===== config.mk =====
export PLATFORM = asap7
export DESIGN_NAME = tcp_tx_arbiter
export DESIGN_NICKNAME = d
export VERILOG_FILES = /design/src/rtl/tcp_tx_arbiter.sv
export SDC_FILE = /design/constraint.sdc
export NUM_CORES = 1
export LEC_CHECK = 0
export ABC_AREA = 1
export BUFFER_PORTS_ARGS = -buffer_cell BUFx2_ASAP7_75t_R
export CAP_MARGIN = 5
export CORE_UTILIZATION = 60
export CORNER = BC
export DETAILED_ROUTE_END_ITERATION = 12
export GPL_TIMING_DRIVEN = 0
export PLACE_DENSITY = 0.88
export SYNTH_ARGS = -nofsm -noshare
export SYNTH_HDL_FRONTEND = slang
export SYNTH_SLANG_ARGS = --single-unit

===== constraint.sdc =====
# times in ps, capacitances in fF
create_clock -name CLK_200M -period 353 [get_ports CLK_200M]
set_input_delay 0 -clock CLK_200M [delete_from_list [all_inputs] [get_ports CLK_200M]]
set_output_delay 0 -clock CLK_200M [all_outputs]
set_load 3 [all_outputs]

===== src/rtl/tcp_tx_arbiter.sv =====
// Packet-atomic round-robin arbiter feeding the SiTCP TX FIFO write port.
// Define TX_ARB_HEADER_EN to prefix each packet with {4'hA,1'b0,id[2:0]}.
module tcp_tx_arbiter #(
  parameter int N_REQ = 4
) (
  input  logic               CLK_200M,
  input  logic               SYS_RSTn,
  input  logic [N_REQ-1:0]   REQ_VALID,
  input  logic [8*N_REQ-1:0] REQ_DATA,
  input  logic [N_REQ-1:0]   REQ_LAST,
  output logic [N_REQ-1:0]   REQ_READY,
  input  logic               FIFO_FULL,
  input  logic               TCP_OPEN_ACK,
  output logic [7:0]         TCP_TX_DATA_IN,
  output logic               TCP_TX_EN_IN,
  output logic [N_REQ-1:0]   GRANT,
  output logic [15:0]        PKT_CNT,
  output logic [15:0]        DROP_CNT
);

`ifdef TX_ARB_HEADER_EN
  typedef enum logic [1:0] {S_IDLE = 2'd0, S_HDR = 2'd1, S_XFER = 2'd2, S_FLUSH = 2'd3} state_e;
`else
  typedef enum logic [1:0] {S_IDLE = 2'd0, S_XFER = 2'd2, S_FLUSH = 2'd3} state_e;
`endif

  state_e             state_q, state_d;
  logic [2:0]         ptr_q, ptr_d;
  logic [2:0]         gidx_q, gidx_d;
  logic [N_REQ-1:0]   grant_q, grant_d;
  logic               en_q, en_d;
  logic [7:0]         data_q, data_d;
  logic [15:0]        pkt_cnt_q, pkt_cnt_d;
  logic [15:0]        drop_cnt_q, drop_cnt_d;

  logic               sel_vld, sel_last;
  logic [7:0]         sel_data;
  logic               win_found;
  logic [2:0]         win_idx;
  logic [3:0]         scan_j;

  // Mux the owner's lane
  always_comb begin
    sel_vld  = 1'b0;
    sel_last = 1'b0;
    sel_data = '0;
    for (int i = 0; i < N_REQ; i++) begin
      if (gidx_q == 3'(i)) begin
        sel_vld  = REQ_VALID[i];
        sel_last = REQ_LAST[i];
        sel_data = REQ_DATA[8*i +: 8];
      end
    end
  end

  // First valid requester at or after the pointer, wrapping modulo N_REQ
  always_comb begin
    win_found = 1'b0;
    win_idx   = '0;
    scan_j    = '0;
    for (int k = 0; k < N_REQ; k++) begin
      scan_j = {1'b0, ptr_q} + 4'(k);
      if (scan_j >= 4'(N_REQ)) scan_j = scan_j - 4'(N_REQ);
      for (int i = 0; i < N_REQ; i++) begin
        if (!win_found && scan_j == 4'(i) && REQ_VALID[i]) begin
          win_found = 1'b1;
          win_idx   = 3'(i);
        end
      end
    end
  end

  // READY is combinational so a rising FIFO_FULL blocks the same-cycle byte
  always_comb begin
    for (int i = 0; i < N_REQ; i++) begin
      REQ_READY[i] = (gidx_q == 3'(i)) &&
                     ((state_q == S_XFER && !FIFO_FULL && TCP_OPEN_ACK) ||
                      state_q == S_FLUSH);
    end
  end

  always_comb begin
    state_d    = state_q;
    ptr_d      = ptr_q;
    gidx_d     = gidx_q;
    grant_d    = grant_q;
    en_d       = 1'b0;
    data_d     = data_q;
    pkt_cnt_d  = pkt_cnt_q;
    drop_cnt_d = drop_cnt_q;
    case (state_q)
      S_IDLE: begin
        if (TCP_OPEN_ACK && win_found) begin
          gidx_d = win_idx;
          ptr_d  = (win_idx == 3'(N_REQ-1)) ? 3'd0 : win_idx + 3'd1;
          for (int i = 0; i < N_REQ; i++) grant_d[i] = (win_idx == 3'(i));
`ifdef TX_ARB_HEADER_EN
          state_d = S_HDR;
`else
          state_d = S_XFER;
`endif
        end
      end
`ifdef TX_ARB_HEADER_EN
      S_HDR: begin
        if (!TCP_OPEN_ACK) begin
          state_d = S_FLUSH;
        end else if (!FIFO_FULL) begin
          en_d    = 1'b1;
          data_d  = {4'hA, 1'b0, gidx_q};
          state_d = S_XFER;
        end
      end
`endif
      S_XFER: begin
        if (!TCP_OPEN_ACK) begin
          state_d = S_FLUSH;
        end else if (sel_vld && !FIFO_FULL) begin
          en_d   = 1'b1;
          data_d = sel_data;
          if (sel_last) begin
            pkt_cnt_d = pkt_cnt_q + 16'd1;
            grant_d   = '0;
            state_d   = S_IDLE;
          end
        end
      end
      S_FLUSH: begin
        // The FIFO is cleared on connection loss, so the rest is discarded
        if (sel_vld && sel_last) begin
          drop_cnt_d = drop_cnt_q + 16'd1;
          grant_d    = '0;
          state_d    = S_IDLE;
        end
      end
      default: state_d = S_IDLE;
    endcase
  end

  always_ff @(posedge CLK_200M or negedge SYS_RSTn) begin
    if (!SYS_RSTn) begin
      state_q    <= S_IDLE;
      ptr_q      <= '0;
      gidx_q     <= '0;
      grant_q    <= '0;
      en_q       <= 1'b0;
      data_q     <= '0;
      pkt_cnt_q  <= '0;
      drop_cnt_q <= '0;
    end else begin
      state_q    <= state_d;
      ptr_q      <= ptr_d;
      gidx_q     <= gidx_d;
      grant_q    <= grant_d;
      en_q       <= en_d;
      data_q     <= data_d;
      pkt_cnt_q  <= pkt_cnt_d;
      drop_cnt_q <= drop_cnt_d;
    end
  end

  assign TCP_TX_EN_IN   = en_q;
  assign TCP_TX_DATA_IN = data_q;
  assign GRANT          = grant_q;
  assign PKT_CNT        = pkt_cnt_q;
  assign DROP_CNT       = drop_cnt_q;

endmodule


==> run_results.csv, run 1 <==
group,metric,value,unit
routing,vias_per_cell,6.14,
worst_setup_path,timing.setup.critical_path_class,"reg -> reg",
worst_setup_path,worst_setup_path_start_kind,"flip-flop",
logic_synthesis,synth_flop_cell,"DFFASRHQNx1_ASAP7_75t_R",
grt,global_route.usage.total,9.49,%
routing,drt_first_pass_iters,4,
grt,wire_length_of_the_first_global_routing_pass,1690,microns
worst_setup_path,critical_path.reg2reg.endpoint,"GRANT[2]",
routing,route.antenna.remaining_nets,0,
sta,worst_slack,68.2,ps
final_layout,layout-area-overhead-vs-synth,25.6,%
sta,maxSlewViolCount,0,
sta,timing.final.hold_violations,0,
final_layout,layoutNonFillerInstCount,644,
worst_setup_path,timing.rr.start,"gidx_q[1]",
placement,pre_cts_ws,81.8,ps
grt,grt_max_degree,51,
sta,worst-slew-pin-transition,174,ps
worst_setup_path,cp-end-kind,"flip-flop",
logic_synthesis,synth_warnings,1,
worst_setup_path,crit_chain,"INVx2 > NOR2x1 > AO22x1 > OAI22x1 > NOR2x2 > AND2x2 > AO21x1 > NAND2x1 > NAND2x1 > NAND2x2",
logic_synthesis,synth.avg_cell_area,0.135,sq um
logic_synthesis,synth.yosys.seq_area_share,36.0,%
sta,fin_worst_skew,4.93,ps
clock_network,tritoncts,"built",
floorplan,start_util,62.3,%
routing,postRouteWirelength,1000,microns
sta,slew-limit-headroom,45.7,%
floorplan,dieWidth,11.5,microns
min_path,hold_path.class,"in -> async",
floorplan,io_pins,93,
final_layout,area.sequential,19.3,sq um
worst_setup_path,crit_path_frequent_cell,"NAND2x1_ASAP7_75t_R",
routing,via_count,3951,
clock_network,clock_buffer_count_from_cts,5,
worst_setup_path,slowest_stage_cell_cp,"DFFASRHQNx1_ASAP7_75t_R",
power_and_ir_drop,power.density_cell_area,22100,nW/um^2
sta,final-setup-viol-count,0,
placement,dp_cells,605,
logic_synthesis,postSynthRegisterBits,51,
logic_synthesis,synth.cell_area,53.7,sq um
clock_network,worst_skew_late_latency,42,ps
sta,tns,0,ps
status,run_status,"finished clean",
grt,grt_overflow,0,
final_layout,diodes,0,
final_layout,fillers,435,
routing,post-route-drc-count,0,
clock_network,cts_setup_buffers,0,
routing,routed_wire_length_per_instance,1.56,microns
logic_synthesis,async_set_or_reset_flop_fraction_in_the_synthesized_netlist,100,%
worst_setup_path,critPathMaxStageDelay,64,ps
logic_synthesis,synthCells,398,
clock_network,number_of_clock_sinks_seen_by_cts,51,
clock_network,path_clk_slew,33,ps
floorplan,core_rows,34,
final_layout,fin_nets,619,
clock_network,maximum_buffer_depth_of_the_clock_tree,2,
sta,maxClockFrequency,3.51,GHz
floorplan,fp.dieArea,131,sq um
final_layout,multi_input_comb_area,29.5,sq um
power_and_ir_drop,peakVddDrop,6.68,mV
floorplan,area_of_the_placeable_core,86.3,sq um
logic_synthesis,synth_unique_cells,33,
worst_setup_path,worstPathBufferInverterCount,1,
placement,buffer_ports.inserted,89,
worst_setup_path,timing.critical_path.arrival,313,ps
final_layout,post_route_cells_drive_above_1_share,38.4,%
worst_setup_path,setup.reg_to_reg.worst_slack,68,ps
sta,grt_setup_unrepaired,"no",
worst_setup_path,cp_max_fo,10,
grt,first_global_vias,3817,
routing,initialDrtViolationCount,110,
worst_setup_path,crit_required,381,ps
clock_network,cts.root.buffer_cell,"BUFx2_ASAP7_75t_R",
placement,hpwl_after_detailed_placement,797,microns
clock_network,htreeDepth,2,
worst_setup_path,r2r.worst_path.cells,10,
sta,final_min_period_over_clock_period,80.7,%
worst_setup_path,worst_path_dominant_cell_family,"simple AND/OR/NAND/NOR gates",
run,timing.max_cap.violations,0,
floorplan,height_of_the_chip,11.5,microns
placement,gp_congestion,0.544,
sta,finalWorstPathRequiredPeriod,285,ps
power_and_ir_drop,p_leak,0.0361,uW
[placed cells by master (no fill, tap or decap)]
cell type                synthesis  routed
NOR3x2_ASAP7_75t_R               3       3
OAI22x1_ASAP7_75t_R              1       1
BUFx12_ASAP7_75t_R               0       1
INVx4_ASAP7_75t_R                1       1
NAND3x2_ASAP7_75t_R              4       4
NOR2x1_ASAP7_75t_R              45      45
AND4x1_ASAP7_75t_R               2       2
BUFx8_ASAP7_75t_R                0       1
TIEHIx1_ASAP7_75t_R              1      51
AO22x1_ASAP7_75t_R              11      11
INVx2_ASAP7_75t_R                6       6
BUFx3_ASAP7_75t_R                3       3
AO32x2_ASAP7_75t_R               1       1
OA21x2_ASAP7_75t_R               6       6
BUFx2_ASAP7_75t_R                3     128
INVx8_ASAP7_75t_R                2       2
XOR2x2_ASAP7_75t_R              26      26
NAND2x1_ASAP7_75t_R             39      39
AND3x1_ASAP7_75t_R              13      13
AND2x2_ASAP7_75t_R              14      14
AND2x4_ASAP7_75t_R               1       1
DFFASRHQNx1_ASAP7_75t_R         51      51
NAND3x1_ASAP7_75t_R             10      10
NOR2x2_ASAP7_75t_R               9       9
OAI21x1_ASAP7_75t_R             17      17
INVx1_ASAP7_75t_R               69      69
INVx3_ASAP7_75t_R                1       2
AOI21x1_ASAP7_75t_R              9       9
OR4x1_ASAP7_75t_R                1       1
AO21x1_ASAP7_75t_R              34      34
BUFx12f_ASAP7_75t_R              2       2
OA22x2_ASAP7_75t_R               6       6
OR5x1_ASAP7_75t_R                1       1
AOI211x1_ASAP7_75t_R             1       1
NAND2x2_ASAP7_75t_R              5       5
[cell families after synthesis]
family / count (synthesis) / share of synthesized area (%)
flops: 51 / 36.0
simple gates: 147 / 29.7
xor+xnor: 26 / 7.76
compound gates: 86 / 17.5
other cells: 1 / 0.0814
buf+inv: 87 / 8.98
[through the flow]
stage	area, sq um	util [%]	hold slack [ps]	total power [uW]
2_1_floorplan	55.9	-	-16.9	1190
3_3_place_gp	64.4	74.6	25.1	1330
3_5_place_dp	64.4	74.6	26.4	1340
4_1_cts	67.5	78.2	4.28	1490
5_1_grt	67.5	78.2	3.23	1540
6_report	67.5	78.2	2.71	1490
[sequential cells by signal, summed over array words and instances (netlist names)]
| register | count |
|---|---|
| DROP_CNT | 16 |
| PKT_CNT | 16 |
| TCP_TX_DATA_IN | 8 |
| GRANT | 4 |
| gidx_q | 2 |
| ptr_q | 2 |
| state_q | 2 |
| TCP_TX_EN_IN | 1 |
[metal layers]
layer	part of all wire [%]	GRT usage, %	up-vias	wire (microns)
M7	0	0	-	0
M6	0	0	0	0
M5	6.0	3.73	0	60
M4	8.4	2.13	68	84
M3	52	20.6	230	523
M2	33	19.8	2106	335
M1	-	-	1547	-
[final cells by class]
class                   count  share of cell area [%]
plain buffers               8                    1.49
clock buffers               7                    1.14
clock inverters             1                   0.108
inverters                  79                    5.66
multi-input cells         259                    43.7
flip-flops and latches     51                    28.6
well taps                  68                    2.94
tie cells                  51                    3.31
repair buffers            120                    13.0
[timing repair]
item / in CTS / in global routing
hold buffers: 31 / 0
hold endpoints to repair: 73 / 0
resized for setup: 0 / 0
[synthesized netlist by cell type, types with 6 or more instances]
master                   instances  area [sq um]
AND3x1_ASAP7_75t_R              13          1.14
INVx1_ASAP7_75t_R               69          3.02
NOR2x2_ASAP7_75t_R               9          1.31
XOR2x2_ASAP7_75t_R              26          4.17
INVx2_ASAP7_75t_R                6         0.350
AOI21x1_ASAP7_75t_R              9          1.05
OA22x2_ASAP7_75t_R               6         0.875
OA21x2_ASAP7_75t_R               6         0.612
DFFASRHQNx1_ASAP7_75t_R         51          19.3
AO22x1_ASAP7_75t_R              11          1.44
NAND2x1_ASAP7_75t_R             39          3.41
AND2x2_ASAP7_75t_R              14          1.22
NOR2x1_ASAP7_75t_R              45          3.94
OAI21x1_ASAP7_75t_R             17          1.98
NAND3x1_ASAP7_75t_R             10          1.60
AO21x1_ASAP7_75t_R              34          2.97
[tightest hold or removal path, stage by stage]
cell               delay (ps)
BUFx2_ASAP7_75t_R          10
BUFx2_ASAP7_75t_R          11
BUFx2_ASAP7_75t_R          55
[how the worst max path moves through the flow]
| stage | start | endpoint | slack (ps) | cells past startpoint |
|---|---|---|---|---|
| 5_1_grt | gidx_q[1] | GRANT[2] | 61 | 10 |
| 6_report | gidx_q[1] | GRANT[2] | 68 | 10 |
| 3_3_place_gp | gidx_q[1] | GRANT[2] | 82 | 10 |
| 2_1_floorplan | gidx_q[1] | DROP_CNT[9] | 102 | 10 |
| 3_5_place_dp | gidx_q[1] | GRANT[2] | 82 | 10 |
| 4_1_cts | gidx_q[1] | GRANT[2] | 75 | 10 |
[power breakdown]
| group | internal, uW | switching, uW |
|---|---|---|
| Combinational | 425 | 569 |
| Clock | 53.2 | 69.7 |
| Sequential | 304 | 70.2 |
Note: power is estimated with default switching activity, not from simulation.
==> run 2, diff against run 1 <==
ABC_AREA = 0   (was 1)
CORE_UTILIZATION = 54   (was 60)
PLACE_DENSITY = 0.82   (was 0.88)
clock period = 280 ps   (was 353 ps; I/O delays follow)
==> run 2 against run 1 <==
Compared with the run above:
- the flow now finishes with violations (negative hold slack)
- clock skew fell by 0.48 ps
- utilization fell by 6.0 points
- register-to-register slack got worse by 20 ps
- non-clock buffer count rose by 13
- critical endpoint is now PKT_CNT[4]
==> run_results.csv, run 2 <==
group,metric,value,unit
placement,dp_cells,528,
clock_network,resized_gates_after_cts,0,
sta,maxSlewViolCount,0,
logic_synthesis,synth.top_cell.area_share,44.2,%
final_layout,diodes,0,
worst_setup_path,r2r.worst_path.cells,6,
power_and_ir_drop,power.sequential.fraction,34.1,%
worst_setup_path,timing.setup.critical_path_class,"reg -> reg",
final_layout,fin_nets,547,
power_and_ir_drop,power.switching_fraction,42.3,%
logic_synthesis,postSynthRegisterBits,51,
logic_synthesis,synth.yosys.seq_area_share,44.2,%
routing,route.antenna.remaining_nets,0,
logic_synthesis,synth_unique_cells,26,
floorplan,dieWidth,11.0,microns
worst_setup_path,worst_path_dominant_cell_family,"simple AND/OR/NAND/NOR gates",
clock_network,number_of_clock_sinks_seen_by_cts,51,
logic_synthesis,async_set_or_reset_flop_fraction_in_the_synthesized_netlist,100,%
worst_setup_path,crit_required,309,ps
routing,initialDrtViolationCount,135,
clock_network,htreeDepth,2,
final_layout,final_cell_mix,"BUFx2_ASAP7_75t_R, INVx1_ASAP7_75t_R, DFFASRHQNx1_ASAP7_75t_R, TIEHIx1_ASAP7_75t_R, OR3x1_ASAP7_75t_R",
routing,drt_first_pass_iters,3,
power_and_ir_drop,peakVddDrop,5.11,mV
worst_setup_path,cp-end-kind,"flip-flop",
sta,final.hold.worst_slack,-4.07,ps
power_and_ir_drop,clock_power_share,9.9,%
sta,grt_setup_unrepaired,"no",
logic_synthesis,synthCells,320,
final_layout,post_route_cells_drive_above_1_share,40.9,%
worst_setup_path,worstPathBufferInverterCount,2,
floorplan,core_rows,33,
min_path,hold_path.class,"in -> async",
routing,via_count,3461,
grt,first_global_vias,3471,
floorplan,start_util,54.8,%
worst_setup_path,timing.critical_path.arrival,261,ps
final_layout,layout-area-overhead-vs-synth,31.8,%
floorplan,io_pins,93,
worst_setup_path,cp_max_fo,10,
power_and_ir_drop,netSwitchingPower,554,uW
placement,hpwl_after_detailed_placement,684,microns
routing,routed_wire_length_per_instance,1.55,microns
placement,gp_congestion,0.548,
status,run_status,"finished, violations left",
routing,vias_per_cell,6.07,
logic_synthesis,synth_most_common_cell,"INVx1_ASAP7_75t_R",
sta,finalWorstPathRequiredPeriod,232,ps
grt,grt_overflow,0,
clock_network,path_clk_slew,38,ps
run,timing.max_cap.violations,0,
clock_network,worst_skew_late_latency,43,ps
sta,final-setup-viol-count,0,
logic_synthesis,synth.cell_area,43.8,sq um
logic_synthesis,synth_warnings,1,
power_and_ir_drop,internal_power,757,uW
worst_setup_path,timing.critical_path.depth,6,
grt,global_route.usage.total,9.23,%
floorplan,height_of_the_chip,11.0,microns
placement,buffer_ports.inserted,92,
grt,grt_max_degree,45,
sta,worst-slew-pin-transition,172,ps
logic_synthesis,synth.largest_area_cell,"DFFASRHQNx1_ASAP7_75t_R",
sta,maxClockFrequency,4.31,GHz
worst_setup_path,crit_chain,"INVx1 > OR5x1 > OR5x2 > BUFx6f > OR4x1 > XNOR2x1",
status,violations,"negative hold slack",
final_layout,core_utilization_of_the_finished_layout,72.3,%
clock_network,cts.root.buffer_cell,"BUFx2_ASAP7_75t_R",
sta,fin_worst_skew,4.44,ps
final_layout,layoutNonFillerInstCount,570,
logic_synthesis,most_frequent_cells_after_synthesis,"INVx1_ASAP7_75t_R, DFFASRHQNx1_ASAP7_75t_R, OR3x1_ASAP7_75t_R",
routing,postRouteWirelength,886,microns
floorplan,area_of_the_placeable_core,79.9,sq um
sta,timing.final.hold_violations,2,
sta,tns,0,ps
logic_synthesis,ys_top_cells_by_area,"DFFASRHQNx1_ASAP7_75t_R, INVx1_ASAP7_75t_R, XNOR2x2_ASAP7_75t_R",
sta,slew-limit-headroom,46.3,%
worst_setup_path,slowest_stage_cell_cp,"DFFASRHQNx1_ASAP7_75t_R",
clock_network,tritoncts,"built",
clock_network,cts_setup_buffers,0,
worst_setup_path,critPathMaxStageDelay,63,ps
final_layout,final_common_cell,"BUFx2_ASAP7_75t_R",
sta,final_min_period_over_clock_period,82.8,%
clock_network,maximum_buffer_depth_of_the_clock_tree,2,
power_and_ir_drop,power.density_cell_area,22700,nW/um^2
worst_setup_path,worst_setup_path_start_kind,"flip-flop",
grt,wire_length_of_the_first_global_routing_pass,1490,microns
power_and_ir_drop,p_comb_share,56.0,%
logic_synthesis,synth.avg_cell_area,0.137,sq um
clock_network,cts_hold_buffers,34,
power_and_ir_drop,p_leak,0.0299,uW
routing,post-route-drc-count,0,
floorplan,fp.dieArea,121,sq um
clock_network,clock_buffer_count_from_cts,5,
logic_synthesis,synth_flop_cell,"DFFASRHQNx1_ASAP7_75t_R",
run 2: cell types whose count changed in the layout (fill, tap and decap cells not counted), moves of 14 or more:
cell                 change
XNOR2x2_ASAP7_75t_R     +19
AO21x1_ASAP7_75t_R      -32
OR4x1_ASAP7_75t_R       +15
BUFx2_ASAP7_75t_R       +14
XOR2x2_ASAP7_75t_R      -26
NAND2x1_ASAP7_75t_R     -14
OA211x2_ASAP7_75t_R     +22
OR3x1_ASAP7_75t_R       +28
NOR2x1_ASAP7_75t_R      -43
run 2: stage by stage:
stage | setup slack, ps | power (uW) | instance area (sq um)
2_1_floorplan | 68.7 | 993 | 46.0
3_3_place_gp | 59.7 | 1140 | 54.6
3_5_place_dp | 57.2 | 1150 | 54.6
4_1_cts | 49.5 | 1310 | 57.7
5_1_grt | 39.1 | 1360 | 57.7
6_report | 48.1 | 1310 | 57.7
run 2: final cells by class:
cell class | count | area (sq um)
Timing Repair Buffer | 126 | 9.19
Clock inverter | 3 | 0.277
Multi-Input combinational cell | 175 | 19.5
Buffer | 15 | 1.44
Tie cell | 51 | 2.23
Clock buffer | 5 | 0.365
Sequential cell | 51 | 19.3
Tap cell | 66 | 1.92
Inverter | 78 | 3.43
Fill cell | 426 | 22.1
run 2: layer usage:
metal / wire (microns) / GRT usage, % / up-vias
M7: 0 / 0 / -
M6: 0 / 0 / 0
M5: 38 / 2.71 / 0
M4: 113 / 4.16 / 52
M3: 446 / 19.3 / 224
M2: 287 / 19.0 / 1838
M1: - / - / 1347
run 2: tightest hold or removal path: cells and delay by family:
family   cells  cell delay [ps]
buf+inv      3               67
run 2: cell families (layout without fill, tap and decap cells):
family / after synthesis / count (layout) / share of synthesized area [%]
buffers and inverters: 93 / 227 / 11.1
XOR/XNOR: 28 / 28 / 10.6
AO/OA/AOI/OAI: 50 / 50 / 13.4
AND/OR/NAND/NOR: 97 / 97 / 20.7
flip-flops: 51 / 51 / 44.2
other: 1 / 51 / 0.0999
run 2: worst paths after layout:
kind                                        start                end  slack, ps
max in group asynchronous                SYS_RSTn         PKT_CNT[3]        224
worst min register to register  TCP_TX_DATA_IN[1]  TCP_TX_DATA_IN[1]         39
worst min-delay path                     SYS_RSTn         PKT_CNT[4]         -4
worst max-delay path                   state_q[0]         PKT_CNT[4]         48
worst max register to register         state_q[0]         PKT_CNT[4]         48
min in group CLK_200M                REQ_DATA[12]  TCP_TX_DATA_IN[4]          1
run 2: power groups by stage:
stage          clock (uW)  sequential (uW)  combinational, uW
2_1_floorplan           0              444                549
3_3_place_gp            0              453                689
3_5_place_dp            0              456                697
4_1_cts               131              447                734
5_1_grt               140              455                767
6_report              130              447                734
==> run 3, diff against run 2 <==
CORE_UTILIZATION = 49   (was 54)
PLACE_DENSITY = 0.79   (was 0.82)
clock period = 200 ps   (was 280 ps; I/O delays follow)
==> run 3 against run 2 <==
Compared with the run above:
- the flow finishes with violations (negative setup slack)
- cell count is 5.8% higher
- largest power group unchanged
- via count is 6.6% higher
- combinational power is 50% higher
- critical path depth is 1 higher
- first-iteration DRC count is 21% lower
- wire length is 9.7% higher
- clock power is 52% higher
- sequential power is 38% higher
==> run_results.csv, run 3 (same netlist as run 2, synthesis figures left out) <==
group,metric,value,unit
floorplan,io_pins,93,
placement,gp_congestion,0.538,
routing,initialDrtViolationCount,107,
routing,post-route-drc-count,0,
floorplan,area_of_the_placeable_core,86.3,sq um
placement,pre_cts_ws,-21.1,ps
worst_setup_path,worst_setup_path_start_kind,"flip-flop",
placement,buffer_ports.inserted,92,
clock_network,clock_buffer_count_from_cts,5,
sta,maxSlewViolCount,0,
grt,wire_length_of_the_first_global_routing_pass,1610,microns
worst_setup_path,crit_required,230,ps
status,run_status,"finished, violations left",
grt,grt_max_degree,26,
routing,via_count,3689,
run,timing.max_cap.violations,0,
final_layout,layout-area-overhead-vs-synth,39.6,%
sta,tns,-521,ps
clock_network,number_of_clock_sinks_seen_by_cts,51,
sta,slew-limit-headroom,73.4,%
placement,hpwl_after_detailed_placement,684,microns
sta,worst_slack,-25.8,ps
clock_network,path_clk_slew,39,ps
floorplan,fp.dieArea,131,sq um
placement,dp_cells,530,
sta,maxClockFrequency,4.43,GHz
sta,finalWorstPathRequiredPeriod,226,ps
power_and_ir_drop,peakVddDrop,8.17,mV
floorplan,core_rows,34,
floorplan,height_of_the_chip,11.5,microns
status,violations,"negative setup slack",
final_layout,fin_nets,578,
sta,final-setup-viol-count,36,
power_and_ir_drop,power.density_cell_area,31400,nW/um^2
sta,final.hold.worst_slack,0.124,ps
grt,first_global_vias,3682,
routing,vias_per_cell,6.12,
routing,postRouteWirelength,972,microns
clock_network,cts.root.buffer_cell,"BUFx2_ASAP7_75t_R",
clock_network,htreeDepth,2,
grt,global_route.usage.total,9.12,%
worst_setup_path,worst_setup_path_startpoint,"gidx_q[0]",
clock_network,maximum_buffer_depth_of_the_clock_tree,2,
worst_setup_path,timing.setup.critical_path_class,"reg -> reg",
final_layout,final_cell_mix,"BUFx2_ASAP7_75t_R, INVx1_ASAP7_75t_R, DFFASRHQNx1_ASAP7_75t_R, TIEHIx1_ASAP7_75t_R, OR3x1_ASAP7_75t_R",
routing,route.antenna.remaining_nets,0,
worst_setup_path,timing.rr.start,"gidx_q[0]",
worst_setup_path,cp-end-kind,"flip-flop",
routing,routed_wire_length_per_instance,1.61,microns
final_layout,fillers,470,
routing,drt_first_pass_iters,4,
worst_setup_path,timing.critical_path.arrival,256,ps
final_layout,post_route_cells_drive_above_1_share,44.9,%
sta,worst-slew-pin-transition,85.1,ps
worst_setup_path,cp_max_fo,8,
sta,timing.final.hold_violations,0,
grt,grt_overflow,0,
sta,grt_setup_unrepaired,"yes",
min_path,holdCritStartpoint,"REQ_DATA[14]",
sta,final_min_period_over_clock_period,113,%
power_and_ir_drop,power,1920,uW
power_and_ir_drop,p_leak,0.0328,uW
clock_network,worst_skew_late_latency,45,ps
final_layout,layoutNonFillerInstCount,603,
min_path,hold_path.class,"in -> reg",
sta,fin_worst_skew,5.06,ps
floorplan,start_util,50.8,%
clock_network,tritoncts,"built",
final_layout,diodes,0,
floorplan,dieWidth,11.5,microns
final_layout,final_common_cell,"BUFx2_ASAP7_75t_R",
run 3: cell count changes in the layout (fill, tap and decap cells not counted), sizes merged:
| cell | delta |
|---|---|
| INV | -1 |
| BUF | +31 |
| CKINVDC | +1 |
run 3: where the power goes:
group / switching, uW / internal (uW) / total, uW
Sequential: 107 / 513 / 619
Combinational: 549 / 551 / 1100
Clock: 147 / 51.7 / 198
run 3: per-layer routing:
metal | part of all wire (%) | global-route usage, % | wire length [microns] | vias to the layer above
M1 | - | - | - | 1405
M2 | 33 | 18.9 | 324 | 1969
M3 | 51 | 19.4 | 496 | 260
M4 | 10 | 3.04 | 102 | 55
M5 | 5.1 | 3.14 | 50 | 0
M6 | 0 | 0 | 0 | 0
M7 | 0 | 0 | 0 | -
run 3: critical path: stages (launching register included):
cell and delay, ps:
DFFASRHQNx1_ASAP7_75t_R 49, BUFx6f_ASAP7_75t_R 19, NAND2x2_ASAP7_75t_R 6, OA211x2_ASAP7_75t_R 28, OR5x2_ASAP7_75t_R 50, BUFx6f_ASAP7_75t_R 19, OR4x1_ASAP7_75t_R 29, XNOR2x1_ASAP7_75t_R 10
run 3: repair_timing:
item | in CTS | in global routing
setup buffers | 9 | 2
hold endpoints to repair | 66 | 2
resized for setup | 16 | 8
hold buffers | 54 | 1
gates cloned | 1 | 1
pin swaps | 9 | 9
endpoints found under the setup margin | 35 | 42
run 3: worst paths after layout:
| kind | slack (ps) | endpoint | cells after the start |
|---|---|---|---|
| max in group asynchronous | 119 | TCP_TX_EN_IN | 6 |
| min in group asynchronous | 6 | PKT_CNT[10] | 5 |
| max | -26 | PKT_CNT[4] | 7 |
| max reg2reg | -26 | PKT_CNT[4] | 7 |
| min reg2reg | 39 | GRANT[3] | 1 |
| min | 0.1 | TCP_TX_DATA_IN[6] | 6 |
run 3: layout make-up:
type	count	area [sq um]	share of cell area [%]
buffer	13	1.57	2.58
clock buffer	5	0.365	0.597
clock inverter	3	0.554	0.907
inverter	78	3.44	5.63
multi-input combinational	175	19.7	32.2
sequential	51	19.3	31.6
tap	68	1.98	3.25
tie	51	2.23	3.65
timing repair buffer	159	12.0	19.6
run 3: through the flow:
stage | util (%) | cell area (sq um)
2_1_floorplan | - | 46.0
3_3_place_gp | 63.4 | 54.7
3_5_place_dp | 63.4 | 54.7
4_1_cts | 70.5 | 60.8
5_1_grt | 70.8 | 61.1
6_report | 70.8 | 61.1
